[src/rtl/jk_excitation_driver_if.sv]
// Bundles the word-source handshake, latch-bank drive/feedback and write-status
// signals of jk_excitation_driver. The driver connects through the slave modport.
interface jk_excitation_driver_if #(
  parameter int WIDTH = 8
);
  logic             in_valid;
  logic             in_ready;
  logic [WIDTH-1:0] in_data;
  logic [WIDTH-1:0] q_fb;
  logic [WIDTH-1:0] j;
  logic [WIDTH-1:0] k;
  logic             lat_en;
  logic             done;
  logic             err;
  logic [7:0]       err_cnt;

  modport master (
    output in_valid,
    output in_data,
    output q_fb,
    input  in_ready,
    input  j,
    input  k,
    input  lat_en,
    input  done,
    input  err,
    input  err_cnt
  );

  modport slave (
    input  in_valid,
    input  in_data,
    input  q_fb,
    output in_ready,
    output j,
    output k,
    output lat_en,
    output done,
    output err,
    output err_cnt
  );
endinterface

[src/rtl/jk_excitation_driver.sv]
// Write controller for a bank of JK latches: excite, strobe, settle, read back.
// Define JK_EXCITE_TOGGLE_PREF_EN to resolve excitation don't-cares to 1 (toggle form).
module jk_excitation_driver #(
  parameter int WIDTH  = 8,
  parameter int SETTLE = 2
) (
  input  logic                 clk,
  input  logic                 rst_n,
  jk_excitation_driver_if.slave bus
);

  typedef enum logic [1:0] {
    ST_IDLE,
    ST_DRIVE,
    ST_SETTLE,
    ST_CHECK
  } state_t;

  localparam logic [3:0] SETTLE_LOAD = 4'(SETTLE - 1);

  state_t           r_state;
  state_t           w_next_state;
  logic [3:0]       r_cnt;
  logic [WIDTH-1:0] r_target;
  logic             r_in_ready;
  logic [WIDTH-1:0] r_j;
  logic [WIDTH-1:0] r_k;
  logic             r_lat_en;
  logic             r_done;
  logic             r_err;
  logic [7:0]       r_err_cnt;

  logic             w_accept;
  logic             w_leave_check;
  logic             w_mismatch;
  logic [WIDTH-1:0] w_j_exc;
  logic [WIDTH-1:0] w_k_exc;

  // in_ready is registered, so the first IDLE cycle after reset cannot accept.
  assign w_accept      = (r_state == ST_IDLE) && bus.in_valid && r_in_ready;
  assign w_leave_check = (r_state == ST_CHECK);
  assign w_mismatch    = (bus.q_fb != r_target);

`ifdef JK_EXCITE_TOGGLE_PREF_EN
  assign w_j_exc = bus.q_fb | bus.in_data;
  assign w_k_exc = ~(bus.q_fb & bus.in_data);
`else
  assign w_j_exc = ~bus.q_fb & bus.in_data;
  assign w_k_exc = bus.q_fb & ~bus.in_data;
`endif

  always_ff @(posedge clk or negedge rst_n) begin
    if (!rst_n) begin
      r_state <= ST_IDLE;
    end else begin
      r_state <= w_next_state;
    end
  end

  always_comb begin
    w_next_state = r_state;
    case (r_state)
      ST_IDLE:   if (w_accept) w_next_state = ST_DRIVE;
      ST_DRIVE:  w_next_state = ST_SETTLE;
      ST_SETTLE: if (r_cnt == 4'd0) w_next_state = ST_CHECK;
      ST_CHECK:  w_next_state = ST_IDLE;
      default:   w_next_state = ST_IDLE;
    endcase
  end

  always_ff @(posedge clk or negedge rst_n) begin
    if (!rst_n) begin
      r_cnt <= 4'd0;
    end else if (r_state == ST_DRIVE) begin
      r_cnt <= SETTLE_LOAD;
    end else if ((r_state == ST_SETTLE) && (r_cnt != 4'd0)) begin
      r_cnt <= r_cnt - 4'd1;
    end
  end

  always_ff @(posedge clk or negedge rst_n) begin
    if (!rst_n) begin
      r_target <= '0;
    end else if (w_accept) begin
      r_target <= bus.in_data;
    end
  end

  // Excitation is loaded only on accept, so J/K read as hold outside DRIVE.
  always_ff @(posedge clk or negedge rst_n) begin
    if (!rst_n) begin
      r_in_ready <= 1'b0;
      r_lat_en   <= 1'b0;
      r_j        <= '0;
      r_k        <= '0;
    end else begin
      r_in_ready <= (w_next_state == ST_IDLE);
      r_lat_en   <= w_accept;
      r_j        <= w_accept ? w_j_exc : '0;
      r_k        <= w_accept ? w_k_exc : '0;
    end
  end

  always_ff @(posedge clk or negedge rst_n) begin
    if (!rst_n) begin
      r_done    <= 1'b0;
      r_err     <= 1'b0;
      r_err_cnt <= 8'd0;
    end else begin
      r_done <= w_leave_check;
      r_err  <= w_leave_check && w_mismatch;
      if (w_leave_check && w_mismatch && (r_err_cnt != 8'hFF)) begin
        r_err_cnt <= r_err_cnt + 8'd1;
      end
    end
  end

  assign bus.in_ready = r_in_ready;
  assign bus.j        = r_j;
  assign bus.k        = r_k;
  assign bus.lat_en   = r_lat_en;
  assign bus.done     = r_done;
  assign bus.err      = r_err;
  assign bus.err_cnt  = r_err_cnt;

endmodule

[src/flat_wrapper.sv]
// flat-port wrapper written by rule: the top's interface ports become plain ports
module jk_excitation_driver_flat 
#(
  parameter int WIDTH  = 8,
  parameter int SETTLE = 2
)
  (clk, rst_n, bus_in_valid, bus_in_data, bus_q_fb, bus_in_ready, bus_j, bus_k, bus_lat_en, bus_done, bus_err, bus_err_cnt);
  jk_excitation_driver_if #(.WIDTH(WIDTH)) bus_i ();
  input  logic clk;
  input  logic rst_n;
  input wire logic [$bits(bus_i.in_valid)-1:0] bus_in_valid;
  input wire logic [$bits(bus_i.in_data)-1:0] bus_in_data;
  input wire logic [$bits(bus_i.q_fb)-1:0] bus_q_fb;
  output wire logic [$bits(bus_i.in_ready)-1:0] bus_in_ready;
  output wire logic [$bits(bus_i.j)-1:0] bus_j;
  output wire logic [$bits(bus_i.k)-1:0] bus_k;
  output wire logic [$bits(bus_i.lat_en)-1:0] bus_lat_en;
  output wire logic [$bits(bus_i.done)-1:0] bus_done;
  output wire logic [$bits(bus_i.err)-1:0] bus_err;
  output wire logic [$bits(bus_i.err_cnt)-1:0] bus_err_cnt;
  assign bus_i.in_valid = bus_in_valid;
  assign bus_i.in_data = bus_in_data;
  assign bus_i.q_fb = bus_q_fb;
  assign bus_in_ready = bus_i.in_ready;
  assign bus_j = bus_i.j;
  assign bus_k = bus_i.k;
  assign bus_lat_en = bus_i.lat_en;
  assign bus_done = bus_i.done;
  assign bus_err = bus_i.err;
  assign bus_err_cnt = bus_i.err_cnt;
  jk_excitation_driver #(.WIDTH(WIDTH), .SETTLE(SETTLE)) u_core (.clk(clk), .rst_n(rst_n), .bus(bus_i));
endmodule
[config.mk]
export PLATFORM = asap7
export DESIGN_NAME = jk_excitation_driver_flat
export DESIGN_NICKNAME = d
export VERILOG_FILES = /design/src/rtl/jk_excitation_driver_if.sv /design/src/rtl/jk_excitation_driver.sv /design/src/flat_wrapper.sv
export SDC_FILE = /design/constraint.sdc
export NUM_CORES = 1
export LEC_CHECK = 0
export ABC_AREA = 1
export BUFFER_PORTS_ARGS = -buffer_cell BUFx2_ASAP7_75t_R
export CAP_MARGIN = 10
export CORE_UTILIZATION = 56
export CORNER = TC
export DETAILED_ROUTE_END_ITERATION = 10
export PLACE_DENSITY = 0.81
export REMOVE_ABC_BUFFERS = 1
export SYNTH_ARGS = -nofsm -noshare
export SYNTH_HDL_FRONTEND = slang
export SYNTH_SLANG_ARGS = --single-unit
[constraint.sdc]
# times in ps, capacitances in fF
create_clock -name clk -period 275 [get_ports clk]
set_input_delay 13.75 -clock clk [delete_from_list [all_inputs] [get_ports clk]]
set_output_delay 13.75 -clock clk [all_outputs]
set_load 10 [all_outputs]
Word-level counts from Yosys, hierarchy flattened

Index checks and enable logic that the tools add are counted.

Logic and storage cells: 38
Input bits: 19
Register bits after elaboration: 42

Muxes and demuxes: 7
Bitwise operators: 4
Reduce and logical (&&, ||, !) cells: 10
Equal/unequal tests: 5
Add/subtract/negate cells: 2

Operator list:

| kind                                             | count |
|---|---|
| AND 8 bit                                        | 2 |
| two-way mux 8 bit                                | 2 |
| inverter 8 bit                                   | 2 |
| adder 8 x 1 -> 8 bit, second input constant      | 1 |
| two-way mux 4 bit                                | 2 |
| != test 8 bit                                    | 1 |
| != test 8 bit, second input constant             | 1 |
| case mux 2 bit (4 select lines)                  | 1 |
| logical AND 1 bit                                | 5 |
| == test 2 bit, second input constant             | 2 |
| zero test 2 bit                                  | 2 |
| zero test 4 bit                                  | 1 |
| two-way mux 2 bit                                | 2 |
| nonzero test 4 bit                               | 1 |
| subtractor 4 x 1 -> 4 bit, second input constant | 1 |
| == test 2 x 1 -> 1 bit, second input constant    | 1 |
| nonzero test 2 bit                               | 1 |

Logic depth before layout (Yosys ltp)

Gate-level depths: netlist (run 1).

Depth after elaboration: 6
Gate-level depth with buffers: 7
Depth with buffers taken out: 7

Worst setup path before layout (run 1)

OpenSTA, ideal clock, no wires.

Kind: register to register
Start: reg u_core.r_err_cnt[0], in the netlist u_core.bus.err_cnt[0]
End: reg u_core.r_err_cnt[0], in the netlist u_core.bus.err_cnt[0]
Path slack: 35.9 ps
Cell stages (with the launch flop): 7
Clock period less this slack: 239.1 ps
Library setup time: 25.0 ps
Data arrival time: 214.0 ps
Data required time: 250.0 ps
Cell sequence: DFFASRHQNx1 > NOR2x2 > AND3x2 > NAND3x2 > INVx6 > OAI21x1 > NAND2x2

Cells in the longest elaborated chain, start to end: 2
Elaborated cells between the ends (all ways): 3
Classes of those cells: 1 x add/sub; 1 x eq/ne; 1 x reduce/logical

RTL lines:

| what                                                         | line                        | source |
|---|---|---|
| start: declaration                                           | jk_excitation_driver.sv:31  | `logic [7:0] r_err_cnt;` |
| start signal: assignment                                     | jk_excitation_driver.sv:113 | `r_err_cnt <= r_err_cnt + 8'd1;` |
| branches (longest 2 deep; another with adder 8 x 1 -> 8 bit) | n/a                         |  |

Parallel ways; which one is timed is not known.
A chain may end at the register's enable or synchronous reset.

Final worst setup path (run 1)

Start: reg u_core.r_target[4]
End: reg u_core.r_err_cnt[1], in the netlist u_core.bus.err_cnt[1]

Cells in the longest elaborated chain, start to end: 3

RTL lines:

| what                           | line                        | source |
|---|---|---|
| start: declaration             | jk_excitation_driver.sv:24  | `logic [WIDTH-1:0] r_target;` |
| start signal: assignment       | jk_excitation_driver.sv:85  | `r_target <= bus.in_data;` |
| != test 8 bit                  | jk_excitation_driver.sv:42  | `assign w_mismatch = (bus.q_fb != r_target);` |
| logical AND 1 bit (2 in a row) | jk_excitation_driver.sv:112 | `if (w_leave_check && w_mismatch && (r_err_cnt != 8'hFF)) begin` |

No other way between the ends.

==> flow_summary.json, run 1 <==
{
  "yosysTopAreaCellShare": 0.492,
  "ant_nets": 0,
  "clock-root-buffer": "BUFx2",
  "route.detailed.drc": 0,
  "cts-resized-gates": 0,
  "busiest_layer": "M3",
  "design.die.area_sq_um": 92.1,
  "layout.nets": 367,
  "cap_violations": 0,
  "fin_ws_ps": 15.9,
  "yosysTopAreaCell": "DFFASRHQNx1",
  "clock_latency_ps": 55,
  "setup_viol": 0,
  "drt_iter0_drc": 45,
  "maxSlewViolCount": 0,
  "grt_max_degree": 43,
  "grt_pass1_wl_microns": 893,
  "failed_checks": "negative hold slack",
  "hold_viol_final": 2,
  "yosys_warnings": 1,
  "hold_slack_ps": -0.474,
  "overflow": 0,
  "dp_cells": 353,
  "yosysUniqueCellTypes": 28,
  "cts.sinks": 42,
  "end_kind": "register",
  "required_ps": 311,
  "clk_path_buf_depth": 2,
  "clk_pin_slew_worst_paths_ps": 37,
  "synth_seq_cells": 42,
  "m3_usage": 0.166,
  "hp-class": "input pin to asynchronous set/reset pin",
  "period_share": 0.942,
  "cp.arrival_ps": 295,
  "min_period_ps": 259,
  "status": "finished, violations left",
  "rrSetupSlack_ps": 16,
  "seq_area_frac_synth": 0.492,
  "synth_area_sq_um": 32.3,
  "cts_tree": "done",
  "critPathKind": "register to register",
  "stdcell_area_sq_um": 42.6,
  "fin_skew_ps": 5.53,
  "layout_common_cells": "BUFx2, INVx1, DFFASRHQNx1, TIEHIx1, NOR2x1",
  "powerDensity_nw_per_um2": 17100,
  "relSlewSlack": 0.416,
  "routedWlPerCell_microns": 1.33,
  "final_cells": 403,
  "post_dp_cell_area_sq_um": 38.7,
  "coreArea_sq_um": 55.1,
  "rows": 27,
  "vias_per_cell": 5.32,
  "crit_fanout": 9,
  "syn_inst": 215,
  "htreeDepth": 2,
  "use_m4": 0.0292,
  "track_usage": 0.0774,
  "power_leakage_nw": 29.0,
  "peakVddDrop_uv": 4670,
  "grt_use_m2": 0.148,
  "worst_pin_slew_ps": 187,
  "start_util": 0.587,
  "die_h_microns": 9.60,
  "ioPinCount": 47,
  "cts_buffers": 5,
  "drt_first_pass_iters": 2,
  "dp_hpwl_microns": 361,
  "gp_congestion": 0.521,
  "port_buffers": 46,
  "synthToLayoutAreaGrowth_pct": 31.8,
  "die_x_microns": 9.60,
  "place_ws_ps": 18.9,
  "finalPower_mw": 0.728,
  "drive_gt1_frac": 0.384,
  "diodes": 0,
  "cts_hold_buffers": 41,
  "avgSynthCellArea_sq_um": 0.150,
  "grt_pass1_vias": 2116,
  "postCtsSetupBuffers": 0,
  "vias": 2144,
  "fmax_ghz": 3.86,
  "wirelength_microns": 535,
  "setup.worst_path.start_class": "register",
  "synth_area_leaders": "DFFASRHQNx1, XOR2x2, INVx1",
  "layout_commonest_cell": "BUFx2",
  "rsz0062_at_grt": "false"
}
[final timing paths]
path / start / end / cells past startpoint
min in group clk: bus_in_data[0] / u_core.bus.k[0] / 5
max in group asynchronous: rst_n / u_core.r_state[0] / 2
max: u_core.r_target[4] / u_core.bus.err_cnt[1] / 6
min reg2reg: u_core.r_cnt[3] / u_core.r_cnt[3] / 1
max reg2reg: u_core.r_target[4] / u_core.bus.err_cnt[1] / 6
min: rst_n / u_core.bus.k[7] / 2
[metal layers]
layer	vias to the layer above	routed length (microns)
M7	-	0
M6	0	0
M5	0	29
M4	35	50
M3	118	284
M2	1134	172
M1	857	-
[where the power goes]
| group | switching, mW | internal, mW | leakage (nW) |
|---|---|---|---|
| registers | 0.0485 | 0.201 | 6.45 |
| logic | 0.216 | 0.150 | 21.5 |
| clock network | 0.0572 | 0.0550 | 1.06 |
| total | 0.322 | 0.406 | 29.0 |
[cells in the mapped netlist, drive strengths merged]
cell	count
AO21	11
NAND3	7
NAND2	20
XNOR2	6
INV	51
AND4	1
NOR2	21
AND2	2
AND3	20
OA21	1
OAI21	9
AOI21	2
XOR2	15
AOI211	1
DFFASRHQN	42
BUF	5
TIEHI	1
[cell type report]
class / count / area, sq um
Fill cell: 272 / 12.5
Inverter: 51 / 2.43
Sequential cell: 42 / 15.9
Clock buffer: 8 / 0.889
Tap cell: 54 / 1.57
Tie cell: 42 / 1.84
Multi-Input combinational cell: 116 / 13.3
Timing Repair Buffer: 90 / 6.65
[logic make-up after synthesis]
family	Yosys count	synth area share
AND/OR/NAND/NOR	71	0.227
flip-flops	42	0.492
buffers and inverters	56	0.0942
AO/OA/AOI/OAI	24	0.0780
other	1	0.00135
XOR/XNOR	21	0.107
[sequential cells by signal, summed over array words and instances, names as in the netlist]
register             flops
u_core.bus.done          1
u_core.bus.err           1
u_core.bus.err_cnt       8
u_core.bus.in_ready      1
u_core.bus.j             8
u_core.bus.k             8
u_core.bus.lat_en        1
u_core.r_cnt             4
u_core.r_state           2
u_core.r_target          8
[per-stage QoR]
stage / utilization / setup TNS (ps)
after CTS: 0.772 / 0
after floorplan: - / -427
after global placement: 0.702 / 0
final: 0.774 / 0
after detailed placement: 0.702 / 0
after global routing: 0.774 / 0
[critical path, stage by stage (launching register included)]
cell and delay, ps:
DFFASRHQNx1 81, XOR2x2 37, NAND2x1 14, NOR2x1 14, AOI21x1 52, NAND3x1 27, NAND2x2 16
Note: power is estimated with default switching activity, not from simulation.
==> run 2, diff against run 1 <==
Settings changed: CORE_UTILIZATION 56 to 60, GPL_ROUTABILITY_DRIVEN from default to 0, PLACE_DENSITY 0.81 to 0.86.
Clock period 275 ps to 315 ps, I/O delays scaled along.
==> run 2 against run 1 <==
Effect of this change:
- the run now ends clean
- maximum frequency fell by 2.9%
- sequential power fell by 12%
- critical path depth did not move
- clock-buffer cell count did not move
- largest power group unchanged
- sequential share of layout area rose by 0.26 points
- clock power fell by 18%
- cell area fell by 0.68%
- final cell count fell by 0.99%
- clock skew rose by 0.60 ps
- worst setup slack improved by 32 ps
- critical endpoint is now u_core.bus.err_cnt[6]
==> flow_summary.json, run 2 (same netlist as run 1, synthesis figures left out) <==
{
  "setup-tns-final_ps": 0,
  "clock-root-buffer": "BUFx2",
  "design.die.area_sq_um": 87.3,
  "layout_common_cells": "BUFx2, INVx1, DFFASRHQNx1, TIEHIx1, NOR2x1",
  "relSlewSlack": 0.431,
  "powerDensity_nw_per_um2": 14900,
  "rsz0062_at_grt": "false",
  "cts_tree": "done",
  "status": "finished, final reports clean",
  "route.detailed.drc": 0,
  "drive_gt1_frac": 0.380,
  "critPathKind": "register to register",
  "peakVddDrop_uv": 3680,
  "coreArea_sq_um": 51.2,
  "die_h_microns": 9.34,
  "layout_commonest_cell": "BUFx2",
  "ant_nets": 0,
  "final_cells": 399,
  "end_kind": "register",
  "track_usage": 0.0848,
  "clk_path_buf_depth": 2,
  "cts.sinks": 42,
  "vias": 2212,
  "min_period_ps": 267,
  "drt_first_pass_iters": 4,
  "power_leakage_nw": 28.7,
  "hp-class": "input pin to asynchronous set/reset pin",
  "fin_ws_ps": 48.0,
  "htreeDepth": 2,
  "postCtsSetupBuffers": 0,
  "rows": 26,
  "setup.worst_path.start_class": "register",
  "setup_viol": 0,
  "dp_cells": 350,
  "synthToLayoutAreaGrowth_pct": 30.9,
  "drt_iter0_drc": 39,
  "clk_pin_slew_worst_paths_ps": 39,
  "cts_hold_buffers": 41,
  "cp.arrival_ps": 301,
  "vias_per_cell": 5.54,
  "fmax_ghz": 3.75,
  "worst_pin_slew_ps": 182,
  "ioPinCount": 47,
  "grt_pass1_wl_microns": 963,
  "hold_viol_final": 0,
  "overflow": 0,
  "required_ps": 349,
  "cts_buffers": 5,
  "dp_hpwl_microns": 373,
  "die_x_microns": 9.34,
  "clock_latency_ps": 54,
  "period_share": 0.848,
  "crit_fanout": 9,
  "routedWlPerCell_microns": 1.40,
  "cts-resized-gates": 0,
  "grt_pass1_vias": 2182,
  "layout.nets": 365,
  "fin_skew_ps": 6.13,
  "diodes": 0,
  "place_ws_ps": 53.8,
  "start_util": 0.632,
  "grt_max_degree": 43,
  "port_buffers": 46,
  "maxSlewViolCount": 0,
  "wirelength_microns": 559,
  "cap_violations": 0
}
## run 2: path summary, 6_finish.rpt
check	startpoint	endpoint	slack (ps)	cells after the start
worst max-delay path	u_core.r_target[0]	u_core.bus.err_cnt[6]	48	6
worst min-delay path	rst_n	u_core.r_cnt[1]	4	2
worst max register to register	u_core.r_target[0]	u_core.bus.err_cnt[6]	48	6
worst min register to register	u_core.r_cnt[3]	u_core.r_cnt[3]	60	1
max in group asynchronous	rst_n	u_core.bus.err_cnt[5]	267	2
min in group clk	bus_in_valid	u_core.bus.k[4]	8	3
## run 2: area by class of cell
class	instances	area (sq um)
Inverter	51	2.43
Multi-Input combinational cell	116	13.3
Fill cell	239	8.84
Clock buffer	8	0.816
Tie cell	42	1.84
Tap cell	52	1.52
Sequential cell	42	15.9
Timing Repair Buffer	88	6.49
## run 2: report_power, final
part           internal [mW]  switching [mW]  total [mW]
Sequential             0.176          0.0434       0.219
Combinational          0.129           0.189       0.318
Clock                 0.0431          0.0489      0.0920
Total                  0.348           0.281       0.630
## run 2: per-stage QoR
step	total power, mW	util	hold WS [ps]	instance area [sq um]
3_5_place_dp	0.532	0.753	38.9	38.5
2_1_floorplan	0.483	-	-5.41	33.5
6_report	0.630	0.827	3.82	42.3
5_1_grt	0.650	0.827	3.97	42.3
3_3_place_gp	0.527	0.753	38.5	38.5
4_1_cts	0.630	0.827	6.20	42.3
## run 2: critical path: stages (launching register included)
cell and delay [ps]:
DFFASRHQNx1 82, XOR2x2 38, NAND2x1 14, NOR2x1 13, AOI21x1 53, NAND2x1 27
NAND2x2 18
## run 2: layer usage
metal	share of wire	routed length (microns)	global-route usage	vias up
M6	0	0	0	0
M5	0.045	25	0.0308	0
M4	0.098	55	0.0314	27
M2	0.33	182	0.167	1193
M1	-	-	-	851
M7	0	0	0	-
M3	0.53	296	0.185	141
